[config.mk]
export PLATFORM = ihp-sg13g2
export DESIGN_NAME = mc_control
export DESIGN_NICKNAME = d
export VERILOG_FILES = /design/src/rtl/mips_pkg.sv /design/src/rtl/alu_decoder.sv /design/src/rtl/mc_control.sv
export SDC_FILE = /design/constraint.sdc
export NUM_CORES = 1
export LEC_CHECK = 0
export BUFFER_PORTS_ARGS = -buffer_cell sg13g2_buf_4
export CAP_MARGIN = 20
export CELL_PAD_IN_SITES_DETAIL_PLACEMENT = 0
export CELL_PAD_IN_SITES_GLOBAL_PLACEMENT = 1
export CORE_AREA = 18 18 81 84
export DETAILED_ROUTE_END_ITERATION = 8
export DIE_AREA = 0 0 99 102
export GPL_TIMING_DRIVEN = 1
export MAX_ROUTING_LAYER = Metal4
export PLACE_DENSITY_LB_ADDON = 0.1
export SLEW_MARGIN = 40
export SYNTH_ARGS = -nofsm -noshare
export SYNTH_HDL_FRONTEND = slang
export SYNTH_SLANG_ARGS = --single-unit
[constraint.sdc]
create_clock -name clk -period 0.8 [get_ports clk]
set_input_delay 0.08 -clock clk [delete_from_list [all_inputs] [get_ports clk]]
set_output_delay 0.08 -clock clk [all_outputs]
set_load 0.01 [all_outputs]
[src/rtl/mips_pkg.sv]
// Shared definitions for the multi-cycle MIPS control path.
// Holds the FSM state type, ALU operation codes, opcode/funct constants and
// the pc_src / alu_src_b mux encodings used by mc_control and alu_decoder.
package mips_pkg;

  typedef enum logic [3:0] {
    StReset,
    StFetch,
    StDecode,
    StMemAddr,
    StMemRd,
    StMemWb,
    StMemWr,
    StRExec,
    StRWb,
    StIExec,
    StIWb,
    StBranch,
    StJump,
    StTrap
  } state_e;

  // ALU operation codes
  localparam logic [2:0] AluAdd = 3'b000;
  localparam logic [2:0] AluSub = 3'b001;
  localparam logic [2:0] AluAnd = 3'b010;
  localparam logic [2:0] AluOr  = 3'b011;
  localparam logic [2:0] AluSlt = 3'b100;

  // Opcodes (IR[31:26])
  localparam logic [5:0] OpRType = 6'h00;
  localparam logic [5:0] OpJ     = 6'h02;
  localparam logic [5:0] OpBeq   = 6'h04;
  localparam logic [5:0] OpAddi  = 6'h08;
  localparam logic [5:0] OpLw    = 6'h23;
  localparam logic [5:0] OpSw    = 6'h2B;

  // R-type funct codes (IR[5:0])
  localparam logic [5:0] FnAdd = 6'h20;
  localparam logic [5:0] FnSub = 6'h22;
  localparam logic [5:0] FnAnd = 6'h24;
  localparam logic [5:0] FnOr  = 6'h25;
  localparam logic [5:0] FnSlt = 6'h2A;

  // PC source mux
  localparam logic [1:0] PcSrcAlu    = 2'b00;
  localparam logic [1:0] PcSrcAluOut = 2'b01;
  localparam logic [1:0] PcSrcJump   = 2'b10;

  // ALU B operand mux
  localparam logic [1:0] SrcBRegB  = 2'b00;
  localparam logic [1:0] SrcBFour  = 2'b01;
  localparam logic [1:0] SrcBImm   = 2'b10;
  localparam logic [1:0] SrcBImmSh = 2'b11;

endpackage

[src/rtl/alu_decoder.sv]
// R-type funct decoder.
// Ports:
//   funct       in  6  IR[5:0]
//   alu_op      out 3  ALU operation for the funct (ADD when illegal)
//   funct_legal out 1  funct is one of add/sub/and/or/slt
module alu_decoder
  import mips_pkg::*;
(
  input  logic [5:0] funct,
  output logic [2:0] alu_op,
  output logic       funct_legal
);

  always_comb begin
    alu_op      = AluAdd;
    funct_legal = 1'b1;
    case (funct)
      FnAdd:   alu_op = AluAdd;
      FnSub:   alu_op = AluSub;
      FnAnd:   alu_op = AluAnd;
      FnOr:    alu_op = AluOr;
      FnSlt:   alu_op = AluSlt;
      default: funct_legal = 1'b0;
    endcase
  end

endmodule

[src/rtl/mc_control.sv]
// Multi-cycle control FSM for the shared 32-bit MIPS datapath.
// Outputs are decoded from the state register; the only input-dependent terms
// are mem_ready (FETCH enables, MEM_WR retire) and alu_zero (BRANCH pc_write).
// Ports:
//   clk, rst_n             clock, async active-low reset
//   opcode, funct          IR fields, valid from DECODE onward
//   alu_zero, mem_ready    datapath / memory status
//   mem_req, mem_we, iord  unified memory port control
//   ir_write, pc_write     IR / PC load enables
//   pc_src, alu_src_a/b    datapath mux selects
//   alu_op                 ALU operation
//   reg_write, reg_dst, mem_to_reg  register file write control
//   retired                pulse on an instruction's final cycle
//   trap                   illegal instruction, held until reset
module mc_control
  import mips_pkg::*;
#(
  parameter int unsigned ALU_OP_WIDTH = 3
) (
  input  logic                    clk,
  input  logic                    rst_n,
  input  logic [5:0]              opcode,
  input  logic [5:0]              funct,
  input  logic                    alu_zero,
  input  logic                    mem_ready,
  output logic                    mem_req,
  output logic                    mem_we,
  output logic                    iord,
  output logic                    ir_write,
  output logic                    pc_write,
  output logic [1:0]              pc_src,
  output logic                    alu_src_a,
  output logic [1:0]              alu_src_b,
  output logic [ALU_OP_WIDTH-1:0] alu_op,
  output logic                    reg_write,
  output logic                    reg_dst,
  output logic                    mem_to_reg,
  output logic                    retired,
  output logic                    trap
);

  state_e     state_q, state_d;
  logic [2:0] r_alu_op;
  logic       funct_legal;
  logic [2:0] op;

  alu_decoder u_alu_decoder (
    .funct       (funct),
    .alu_op      (r_alu_op),
    .funct_legal (funct_legal)
  );

  // Async reset drops every output (including mem_req) without a clock edge.
  always_ff @(posedge clk or negedge rst_n) begin
    if (!rst_n) state_q <= StReset;
    else        state_q <= state_d;
  end

  assign alu_op = ALU_OP_WIDTH'(op);

  always_comb begin
    state_d    = state_q;
    mem_req    = 1'b0;
    mem_we     = 1'b0;
    iord       = 1'b0;
    ir_write   = 1'b0;
    pc_write   = 1'b0;
    pc_src     = PcSrcAlu;
    alu_src_a  = 1'b0;
    alu_src_b  = SrcBRegB;
    op         = AluAdd;
    reg_write  = 1'b0;
    reg_dst    = 1'b0;
    mem_to_reg = 1'b0;
    retired    = 1'b0;
    trap       = 1'b0;

    case (state_q)
      StReset: state_d = StFetch;
      StFetch: begin
        mem_req   = 1'b1;
        alu_src_b = SrcBFour;
        ir_write  = mem_ready;
        pc_write  = mem_ready;
        if (mem_ready) state_d = StDecode;
      end
      StDecode: begin
        // Speculatively compute the branch target into ALUOut.
        alu_src_b = SrcBImmSh;
        case (opcode)
          OpRType:    state_d = funct_legal ? StRExec : StTrap;
          OpLw, OpSw: state_d = StMemAddr;
          OpAddi:     state_d = StIExec;
          OpBeq:      state_d = StBranch;
          OpJ:        state_d = StJump;
          default:    state_d = StTrap;
        endcase
      end
      StMemAddr: begin
        alu_src_a = 1'b1;
        alu_src_b = SrcBImm;
        state_d   = (opcode == OpLw) ? StMemRd : StMemWr;
      end
      StMemRd: begin
        mem_req = 1'b1;
        iord    = 1'b1;
        if (mem_ready) state_d = StMemWb;
      end
      StMemWb: begin
        reg_write  = 1'b1;
        mem_to_reg = 1'b1;
        retired    = 1'b1;
        state_d    = StFetch;
      end
      StMemWr: begin
        mem_req = 1'b1;
        mem_we  = 1'b1;
        iord    = 1'b1;
        retired = mem_ready;
        if (mem_ready) state_d = StFetch;
      end
      StRExec: begin
        alu_src_a = 1'b1;
        op        = r_alu_op;
        state_d   = StRWb;
      end
      StRWb: begin
        reg_write = 1'b1;
        reg_dst   = 1'b1;
        retired   = 1'b1;
        state_d   = StFetch;
      end
      StIExec: begin
        alu_src_a = 1'b1;
        alu_src_b = SrcBImm;
        state_d   = StIWb;
      end
      StIWb: begin
        reg_write = 1'b1;
        retired   = 1'b1;
        state_d   = StFetch;
      end
      StBranch: begin
        alu_src_a = 1'b1;
        op        = AluSub;
        pc_src    = PcSrcAluOut;
        pc_write  = alu_zero;
        retired   = 1'b1;
        state_d   = StFetch;
      end
      StJump: begin
        pc_src   = PcSrcJump;
        pc_write = 1'b1;
        retired  = 1'b1;
        state_d  = StFetch;
      end
      StTrap:  trap = 1'b1;
      default: state_d = StTrap;
    endcase
  end

endmodule

Word-level counts from Yosys, hierarchy flattened
Cells that the tools add are included.
{"block": "classes", "n_reduce_logical": 12, "muxes": 23, "magnitude_cmp": 0, "eq_ne": 26, "n_div": 0, "n_mul": 0, "n_shift": 0, "bitwise_logic": 1, "addsub": 0}
{"op": "equality test 6 bit (second input constant)", "n": 7}
{"op": "one-hot mux 4 bit (9 select lines)", "n": 1}
{"op": "equality test 4 bit (second input constant)", "n": 6}
{"op": "one-hot mux 4 bit (5 select lines)", "n": 1}
{"op": "equality test 4 x 3 -> 1 bit (second input constant)", "n": 4}
{"op": "2-to-1 mux 4 bit", "n": 4}
{"op": "one-hot mux 3 bit (4 select lines)", "n": 1}
{"op": "2-to-1 mux 1 bit", "n": 10}
{"op": "OR reduction 5 bit", "n": 2}
{"op": "equality test 4 x 2 -> 1 bit (second input constant)", "n": 2}
{"op": "equality test 6 x 2 -> 1 bit (second input constant)", "n": 1}
{"op": "equality test 6 x 3 -> 1 bit (second input constant)", "n": 1}
{"op": "equality test 6 x 4 -> 1 bit (second input constant)", "n": 1}
{"op": "logical NOT 6 bit", "n": 1}
{"op": "!= test 2 bit (second input constant)", "n": 3}
{"op": "one-hot mux 2 bit (3 select lines)", "n": 1}
{"op": "one-hot mux 3 bit (2 select lines)", "n": 1}
{"op": "OR reduction 2 bit", "n": 3}
{"op": "OR reduction 3 bit", "n": 2}
{"op": "OR reduction 6 bit", "n": 1}
{"op": "equality test 4 x 1 -> 1 bit (second input constant)", "n": 1}
{"op": "logical NOT 4 bit", "n": 1}
{"op": "one-hot mux 2 bit (2 select lines)", "n": 1}
{"op": "AND reduction 4 bit", "n": 1}
{"op": "5 further kinds", "n": 5}
{"block": "word_totals", "latchBits": 0, "word_cells": 63, "mem_bits_ro": 0, "inputBits": 16, "memories": 0, "reg_bits": 4, "out_inout_bits": 18, "mem_bits_rw": 0}

Longest topological paths before layout
Gate-level depths: netlist of run 1.
{"block": "logic_depth", "word_depth": 6, "mapped_depth": 6, "depth_no_buf": 5}

Cells and area by module
Synthesis of run 1 repeated with hierarchy kept, for this count alone.
{"block": "hier_totals", "hier_cells": 100, "hier_area_um2": 1126.6}
{"mod": "mc_control", "cells_each": 87, "area_per_inst_um2": 992.4, "seq_area_each_um2": 196.0, "instances": 1}
{"mod": "alu_decoder", "cells_each": 13, "area_per_inst_um2": 134.3, "seq_area_each_um2": 0.0, "instances": 1}

Worst setup path after synthesis of run 1
No wires, ideal clock.
{"block": "synth_timing", "kind": "register to register", "start": "register state_q[0]", "end": "register state_q[3]", "synth_period_minus_slack_ps": 849, "n_path_buf": 1, "stages_incl_launch_ff": 7, "required_ps": 672, "setup_time_ps": 128, "arrival_time_ps": 721, "slack_ps": -49, "path_cell_list": "dfrbpq_1 buf_8 inv_2 nor2_1 nand2_1 a21oi_1 a22oi_1"}
{"block": "synth_via", "elab_chain_cells": 3, "word_cells_on_any_way": 21, "cone_classes": "16 x eq/ne; 1 x mux; 1 x bitwise; 3 x reduce/logical"}
{"element": "start: declaration", "line_no": "mc_control.sv:42", "rtl": "state_e state_q, state_d;"}
{"element": "start signal: assignment", "line_no": "mc_control.sv:55", "rtl": "if (!rst_n) state_q <= StReset;"}
{"element": "start signal: assignment", "line_no": "mc_control.sv:56", "rtl": "else state_q <= state_d;"}
{"element": "equality test 4 bit, or another cell as far along", "line_no": "mc_control.sv:78", "rtl": "case (state_q)"}
{"element": "OR reduction 6 bit (no source line), or another cell as far along"}
{"element": "one-hot mux 4 bit (9 select lines) / AND reduction 4 bit (equally long branches)"}
Several ways; a longest one is shown, not always the timed one.
A chain may end at the register's enable or synchronous reset.

Worst setup path after layout of run 1
{"block": "layout_timing", "start": "register state_q[2]", "end": "output alu_op[2]"}
{"block": "layout_via", "elab_chain_cells": 2, "word_cells_on_any_way": 3, "cone_classes": "2 x eq/ne; 1 x mux"}
{"element": "equality test 4 bit / equality test 4 x 3 -> 1 bit (equally long branches)", "line_no": "mc_control.sv:78"}
{"element": "one-hot mux 3 bit (2 select lines) (*)", "line_no": "mc_control.sv:78"}
{"element": "end: declaration", "line_no": "mc_control.sv:34", "rtl": "output logic [ALU_OP_WIDTH-1:0] alu_op,"}
Mark *: on every way between the ends. The rest lies on a longest branch, timed or not.

==> impl_metrics.csv, run 1 <==
group,metric,value,unit
timing,period_minus_slack,988,ps
timing,finalSetupViolations,21,
power,share_seq_of_total_power,18.5,%
finish,reg.largest.list,"state_q: 4 flops",
power,clkPwrFrac,4.4,%
clocking,numCtsBuffers,3,
finish,design_area,2180,um^2
global_routing,grt.total_usage,7.06,%
power,total_power,2.82,mW
floorplan,pin_count,34,
logic_synthesis,ys_seq_elements,4,
timing,setup_ws,-188,ps
power,p_per_area,1290,nW/um^2
route,drt_iter0_drc,47,
route,dr.pass1.iters,4,
clocking,cts_hold_buf,0,
logic_synthesis,synthCells,105,
timing,skew,3.07,ps
global_routing,grt_pass1_vias,995,
critical_path,cp.arrival,910,ps
critical_path,timing.rr.start,"state_q[3]",
placement,dpl_cell_area,1890,um^2
logic_synthesis,ys_top_cells_by_area,"dfrbpq_1, nor2_1, a21oi_1, o21ai_1, nand2_1",
critical_path,crit_slowest_cell,"dfrbpq_2",
critical_path,critPathMaxFanout,3,
finish,num-nets-final,207,
logic_synthesis,synth_area_leader_cell,"dfrbpq_1",
power,pwr-share-comb,77.1,%
route,viasPerCell,5.00,
finish,diodes,0,
run_status,outcome,"complete, but fails checks",
timing,finalSetupTns,-2370,ps
flow_run,max-cap-violations,0,
power,swShare,40.7,%
timing,drv_fanout,0,
route,ant_nets,0,
placement,hpwl,3040,um
route,finalWirelength,3710,um
clocking,cts_root_buf,"buf_2",
run_status,failed_checks,"negative setup slack",
logic_synthesis,syn_area_per_cell,10.8,um^2
clocking,clkSinkCount,4,
route,wl_per_cell,19.6,um
logic_synthesis,synth.top_cell.area_share,17.3,%
timing,slew_viol_final,0,
global_routing,grt_pass1_wl,5850,um
timing,holdWs,129,ps
clocking,clk_pin_slew,30,ps
timing,post-route-period-util,123,%
logic_synthesis,ys_seq_area_share,17.3,%
critical_path,max_stage_delay,210,ps
route,drc,0,
timing,final_hold_viol_count,0,
placement,gp_congestion,0.663,
floorplan,start_util,28.3,%
power,internal-power,1.67,mW
timing,tightest_slew,158,ps
floorplan,rows,17,
placement,dp_cells,176,
finish,layout-drive-gt1-share,42.3,%
finish,layoutNonFillerInstCount,189,
logic_synthesis,syn_area,1140,um^2
logic_synthesis,synth_nets,121,
critical_path,crit_path_cell_trace,"inv_4 > nor2_2 > nand4_1 > buf_2 > nor4_2 > buf_4",
power,p_leak,130,nW
floorplan,core-area,4010,um^2
critical_path,critPathLaunch,"state_q[2]",
global_routing,grt.overflow.total,0,
global_routing,antenna_found_initial,0,
power,ir_drop,16.3,mV
clocking,cts_tree,"done",
critical_path,cp-end-kind,"primary output",
placement,io_buffers,33,
timing,fmax,1010,MHz
floorplan,die_width,99,um
min_path,hold_path_class,"input port to async pin",
floorplan,fp.dieH,102,um
logic_synthesis,synth_cell_type_count,24,
critical_path,crit_required,720,ps
critical_path,rr_worst_depth,6,
route,via_count,945,
clocking,clock_path_buffers,2,
logic_synthesis,yosysWarnings,1,
floorplan,taps,0,
timing,rsz0062_at_grt,"yes",
finish,area_growth,91.7,%
finish,largest_reg_flops,4,
floorplan,die-area,10100,um^2
critical_path,crit_type,"flop to primary output",
clocking,htreeDepth,1,
clocking,insertion_delay,140,ps
finish,regMostFlops,"state_q",
critical_path,cp-start-kind,"flop",
global_routing,grt_max_degree,9,
timing,relSlewSlack,93.7,%
power,p_sw,1.15,mW
[critical path, delay by kind of cell (launching register included)]
kind	cells	cell delay, ps
buffers and inverters	3	280
DFF	1	210
and+or+nand+nor	3	280
[synth_stat cells (all sizes together)]
cell	n
inv	7
nand4	2
and2	2
nor2b	2
or2	4
nor3	5
a21oi	9
nor4	4
nand2	10
dfrbpq	4
nor2	20
a221oi	2
a22oi	5
buf	6
nand3	2
xor2	2
a21o	4
nand2b	6
o21ai	9
[worst paths after layout]
kind	slack, ps	end
setup reg to reg	-160	state_q[1]
setup / recovery	-190	alu_op[2]
min in group clk	200	state_q[3]
hold / removal	130	state_q[0]
hold reg to reg	420	state_q[0]
max in group asynchronous	650	state_q[1]
[per-layer routing]
metal / track usage, % / wire length [um]
Metal2: 13.4 / 2220
Metal3: 7.66 / 1430
Metal4: 0 / 54
Metal5: - / 0
[power groups by stage]
stage                     clock network [mW]  registers, mW  logic [mW]
after floorplan                            0          0.450       0.990
after global placement                     0          0.491        1.76
after detailed placement                   0          0.492        1.76
after CTS                              0.123          0.524        2.01
after global routing                   0.138          0.535        2.38
final                                  0.124          0.521        2.17
[stage by stage]
step / setup slack, ps / util (%)
finish: -188 / 54.3
global route: -270 / 54.3
CTS: -180 / 52.2
detailed placement: -152 / 47.0
global placement: -117 / 47.0
floorplan: -12.9 / -
[layout by cell type, fill, tap and decap left out, types with 3 or more instances in the layout]
master and count:
buf_1 40, buf_4 31, buf_2 13, nor2_1 11, nor2_2 9, o21ai_1 9, a21oi_1 8, nand2_1 6
buf_8 6, nand2b_1 5, a22oi_1 5, inv_1 4, nand2_2 4, nor3_2 4, a21o_1 4, or2_1 4
dfrbpq_2 4, nor4_2 3
[cells by family (layout without fill, tap and decap cells)]
| kind of cell | after synthesis | in the layout | synth area share (%) |
|---|---|---|---|
| compound gates | 29 | 29 | 26.2 |
| xor+xnor | 2 | 2 | 2.56 |
| buf+inv | 13 | 97 | 11.0 |
| flops | 4 | 4 | 17.3 |
| simple gates | 57 | 57 | 43.0 |
[area by class of cell]
type / count / area [um^2]
Inverter: 7 / 50.8
Sequential cell: 4 / 203
Timing Repair Buffer: 87 / 973
Fill cell: 250 / 1830
Multi-Input combinational cell: 88 / 924
Clock buffer: 3 / 27.2
[repair_timing]
item,CTS,global route
pin swaps,6,7
endpoints found under the setup margin,22,22
setup buffers,5,7
gates resized for setup,33,7
gates cloned,0,0
Note: power is estimated with default switching activity, not from simulation.
==> run 2: changes to the inputs <==
Settings changed: BUFFER_PORTS_ARGS -buffer_cell sg13g2_buf_4 to default, DONT_BUFFER_PORTS from default to 1.
==> run 2 against run 1 <==
  * The run still ends with negative setup slack unresolved
  * Combinational power about the same
  * Register-to-register slack better by 60 ps
  * Worst setup slack better by 24 ps
  * Via count down 3.1%
  * Hold slack worse by 91 ps
  * Final area down 14%
  * Clock power up 3%
  * Utilization down 7.4 points
  * Flip-flop and latch count unchanged
==> impl_metrics.csv, run 2 (synthesized netlist as in run 1, its figures left out) <==
group,metric,value,unit
timing,slew_viol_final,0,
route,wl_per_cell,22.4,um
critical_path,timing.rr.end,"state_q[1]",
timing,fmax,1040,MHz
critical_path,cp-start-kind,"flop",
finish,layout-drive-gt1-share,46.1,%
floorplan,die-area,10100,um^2
global_routing,grt.total_usage,7.10,%
placement,hpwl,2930,um
finish,layoutNonFillerInstCount,165,
power,p_leak,143,nW
clocking,numCtsBuffers,3,
timing,drv_fanout,0,
critical_path,critPathMaxFanout,3,
placement,gp_congestion,0.654,
global_routing,antenna_found_initial,0,
floorplan,rows,17,
global_routing,grt_max_degree,8,
floorplan,pin_count,34,
critical_path,crit_type,"flop to primary output",
critical_path,crit_required,720,ps
placement,io_buffers,0,
finish,reg.largest.list,"state_q: 4 flops",
clocking,clock_path_buffers,2,
timing,finalSetupViolations,22,
critical_path,rr_worst_depth,7,
timing,post-route-period-util,120,%
clocking,cts_tree,"done",
global_routing,grt_pass1_wl,5850,um
timing,tightest_slew,166,ps
clocking,cts_root_buf,"buf_2",
finish,final_util,46.9,%
timing,setup_ws,-164,ps
floorplan,core-area,4010,um^2
finish,area_growth,65.5,%
clocking,clkSinkCount,4,
run_status,failed_checks,"negative setup slack",
global_routing,grt_pass1_vias,940,
run_status,outcome,"complete, but fails checks",
placement,dp_cells,147,
floorplan,fp.dieH,102,um
timing,rsz0062_at_grt,"yes",
route,finalWirelength,3700,um
route,ant_nets,0,
floorplan,die_width,99,um
route,drt_iter0_drc,53,
global_routing,grt.overflow.total,0,
finish,largest_reg_flops,4,
finish,layout_common_cells,"buf_1, buf_2, nor2_2",
route,viasPerCell,5.55,
critical_path,cp-end-kind,"primary output",
floorplan,start_util,28.3,%
finish,num-nets-final,183,
flow_run,max-cap-violations,0,
timing,skew,1.04,ps
power,p_per_area,1500,nW/um^2
critical_path,timing.rr.start,"state_q[2]",
critical_path,r2r_setup_slack,-100,ps
clocking,clk_pin_slew,30,ps
finish,layout_commonest_cell,"buf_1",
placement,place_ws,-125,ps
floorplan,taps,0,
route,drc,0,
route,dr.pass1.iters,4,
timing,period_minus_slack,964,ps
route,via_count,916,
timing,relSlewSlack,93.4,%
clocking,htreeDepth,1,
power,ir_drop,14.5,mV
clocking,insertion_delay,140,ps
critical_path,cp.arrival,880,ps
timing,final_hold_viol_count,0,
min_path,hold_path_class,"input port to async pin",
finish,regMostFlops,"state_q",
finish,diodes,0,
## run 2: routing by layer
layer	part of all wire (%)	global-route usage, %	wire, um	vias to the layer above
Metal2	58	13.9	2140	404
Metal4	3.0	0	112	0
Metal3	39	7.36	1450	25
Metal5	0	-	0	-
Metal1	-	-	-	487
## run 2: how the worst max path moves through the flow
stage | to | startpoint | depth (start not counted) | slack, ps
after floorplan | alu_op[2] | state_q[0] | 4 | -10
after global placement | alu_op[2] | state_q[2] | 5 | -120
after detailed placement | alu_op[2] | state_q[2] | 5 | -130
after CTS | alu_op[2] | state_q[2] | 6 | -150
after global routing | alu_op[2] | state_q[2] | 6 | -240
final | alu_op[2] | state_q[2] | 6 | -160
## run 2: cell type report
class | instances | area [um^2]
inverters | 7 | 54.4
clock buffers | 3 | 27.2
fillers | 265 | 2130
flip-flops and latches | 4 | 203
multi-input cells | 88 | 965
repair buffers | 63 | 630
## run 2: timing repair
item	4_1_cts	5_1_grt
setup endpoints to repair	22	22
setup buffers	13	4
hold buffers	0	0
pin swaps	14	12
resized for setup	49	18
hold endpoints to repair	0	0
## run 2: power breakdown
group	switching (mW)	total [mW]	internal (mW)
Clock	0.0548	0.128	0.0732
Sequential	0.0975	0.533	0.435
Combinational	1.05	2.15	1.10
Total	1.21	2.81	1.61
## run 2: metrics by stage
step	cell area [um^2]	setup TNS (ps)	hold slack (ps)	power, mW
6_report	1880	-1770	38.1	2.81
5_1_grt	1880	-3190	22.1	3.04
4_1_cts	1740	-1890	33.9	2.54
3_5_place_dp	1440	-850	181	1.92
3_3_place_gp	1440	-801	179	1.92
2_1_floorplan	1160	-27.8	177	1.44
## run 2: critical path, stage by stage, from the launching register on
cell and delay [ps]:
dfrbpq_2 200, inv_2 40, nor2_2 60, nand4_1 90, buf_2 120, nor4_2 120
buf_2 120
==> run 3: changes to the inputs <==
==> constraint.sdc (replaced) <==
create_clock -name clk -period 1.25 [get_ports clk]
set_input_delay 0.125 -clock clk [delete_from_list [all_inputs] [get_ports clk]]
set_output_delay 0.125 -clock clk [all_outputs]
set_load 0.02 [all_outputs]
==> run 3 against run 2 <==
  * The run now ends clean
  * First-iteration DRC count decreased by 49%
  * Critical endpoint unchanged
  * Largest power group unchanged
  * Largest cell class unchanged
  * Utilization is 16 points lower
  * Routed wire length decreased by 12%
==> impl_metrics.csv, run 3 (synthesized netlist as in run 1, its figures left out) <==
group,metric,value,unit
power,clkPwrFrac,6.3,%
route,ant_nets,0,
finish,layout_common_cells,"nor2_1, buf_1, buf_2",
floorplan,taps,0,
route,wl_per_cell,26.6,um
power,internal-power,0.603,mW
critical_path,cp-start-kind,"flop",
floorplan,die-area,10100,um^2
timing,final_hold_viol_count,0,
global_routing,grt_util_metal4,0,%
placement,hpwl,2730,um
timing,relSlewSlack,91.4,%
power,p_leak,170,nW
power,p_per_area,993,nW/um^2
clocking,numCtsBuffers,3,
timing,finalSetupTns,0,ps
floorplan,pin_count,34,
finish,final_util,31.4,%
min_path,hold_path_class,"input port to async pin",
clocking,clock_path_buffers,2,
route,drt_iter0_drc,27,
finish,largest_reg_flops,4,
flow_run,max-cap-violations,0,
power,p_sw,0.646,mW
finish,regMostFlops,"state_q",
global_routing,grt.total_usage,6.03,%
finish,area_growth,10.7,%
global_routing,metal3_usage,6.73,%
finish,diodes,0,
timing,drv_fanout,0,
clocking,insertion_delay,140,ps
power,swShare,51.7,%
timing,tightest_slew,216,ps
clocking,clk_pin_slew,30,ps
global_routing,metal2_usage,11.2,%
placement,io_buffers,0,
timing,skew,0.0523,ps
critical_path,critPathMaxFanout,5,
timing,holdWs,83.1,ps
global_routing,grt_max_degree,9,
timing,fmax,868,MHz
floorplan,fp.dieH,102,um
route,drc,0,
global_routing,grt-busiest-layer,"Metal2",
power,pwr-share-comb,67.5,%
floorplan,core-area,4010,um^2
placement,dpl_cell_area,1200,um^2
run_status,outcome,"complete, no violations",
finish,num-nets-final,140,
timing,finalSetupViolations,0,
finish,design_area,1260,um^2
route,via_count,773,
critical_path,cp-end-kind,"primary output",
route,viasPerCell,6.34,
clocking,cts_root_buf,"buf_2",
global_routing,grt_pass1_vias,793,
floorplan,die_width,99,um
global_routing,antenna_found_initial,0,
power,ir_drop,3.14,mV
finish,reg.largest.list,"state_q: 4 flops",
clocking,htreeDepth,1,
clocking,cts_tree,"done",
clocking,clkSinkCount,4,
timing,post-route-period-util,92.2,%
route,finalWirelength,3250,um
clocking,cts_hold_buf,0,
finish,layout-drive-gt1-share,13.9,%
timing,period_minus_slack,1150,ps
critical_path,cp.arrival,1030,ps
timing,slew_viol_final,0,
global_routing,grt.overflow.total,0,
power,share_seq_of_total_power,26.2,%
route,dr.pass1.iters,4,
finish,layout_commonest_cell,"nor2_1",
finish,n_fill_cell,304,
power,total_power,1.25,mW
global_routing,grt_pass1_wl,4860,um
placement,gp_congestion,0.645,
floorplan,rows,17,
critical_path,crit_required,1120,ps
critical_path,crit_type,"flop to primary output",
floorplan,start_util,28.3,%
## run 3: path summary, 6_finish.rpt
kind | from | endpoint | slack [ps] | depth (start not counted)
max in group asynchronous | rst_n | state_q[1] | 1150 | 0
setup reg to reg | state_q[2] | state_q[1] | 220 | 6
setup / recovery | state_q[2] | alu_op[2] | 100 | 6
hold reg to reg | state_q[2] | state_q[2] | 380 | 2
min in group clk | mem_ready | state_q[3] | 160 | 2
hold / removal | rst_n | state_q[0] | 80 | 0
## run 3: final cells by class
| cell class | instances | area (um^2) | share of cell area, % |
|---|---|---|---|
| clock buffer | 3 | 27.2 | 2.16 |
| inverter | 7 | 41.7 | 3.32 |
| multi-input combinational | 88 | 833 | 66.2 |
| sequential | 4 | 196 | 15.6 |
| timing repair buffer | 20 | 160 | 12.7 |
## run 3: repair_timing
| item | 4_1_cts | 5_1_grt |
|---|---|---|
| gates resized for setup | 0 | 5 |
| endpoints found under the hold margin | 0 | 0 |
| endpoints found under the setup margin | 0 | 7 |
| setup buffers | 0 | 1 |
## run 3: power groups by stage
stage               clock network [mW]  registers [mW]  logic [mW]
floorplan                            0           0.288       0.690
global placement                     0           0.330       0.838
detailed placement                   0           0.323       0.839
CTS                             0.0797           0.327       0.832
global route                    0.0870           0.340       0.936
finish                          0.0790           0.327       0.843
## run 3: worst max-delay path, stage by stage (launching register included)
cell and delay, ps:
dfrbpq_1 230, inv_2 70, nor2_1 90, nand4_1 120, buf_2 120, nor4_2 120, buf_2 130
## run 3: metal layers
metal | part of all wire, % | vias up | wire (um)
Metal5 | 0 | - | 0
Metal4 | 1.0 | 0 | 34
Metal3 | 42 | 16 | 1350
Metal2 | 57 | 358 | 1860
Metal1 | - | 399 | -
## run 3: metrics by stage
step	setup slack, ps	instances
after global placement	191	118
after detailed placement	179	118
after floorplan	235	105
after global routing	-1.81	122
final	97.3	122
after CTS	5.81	121
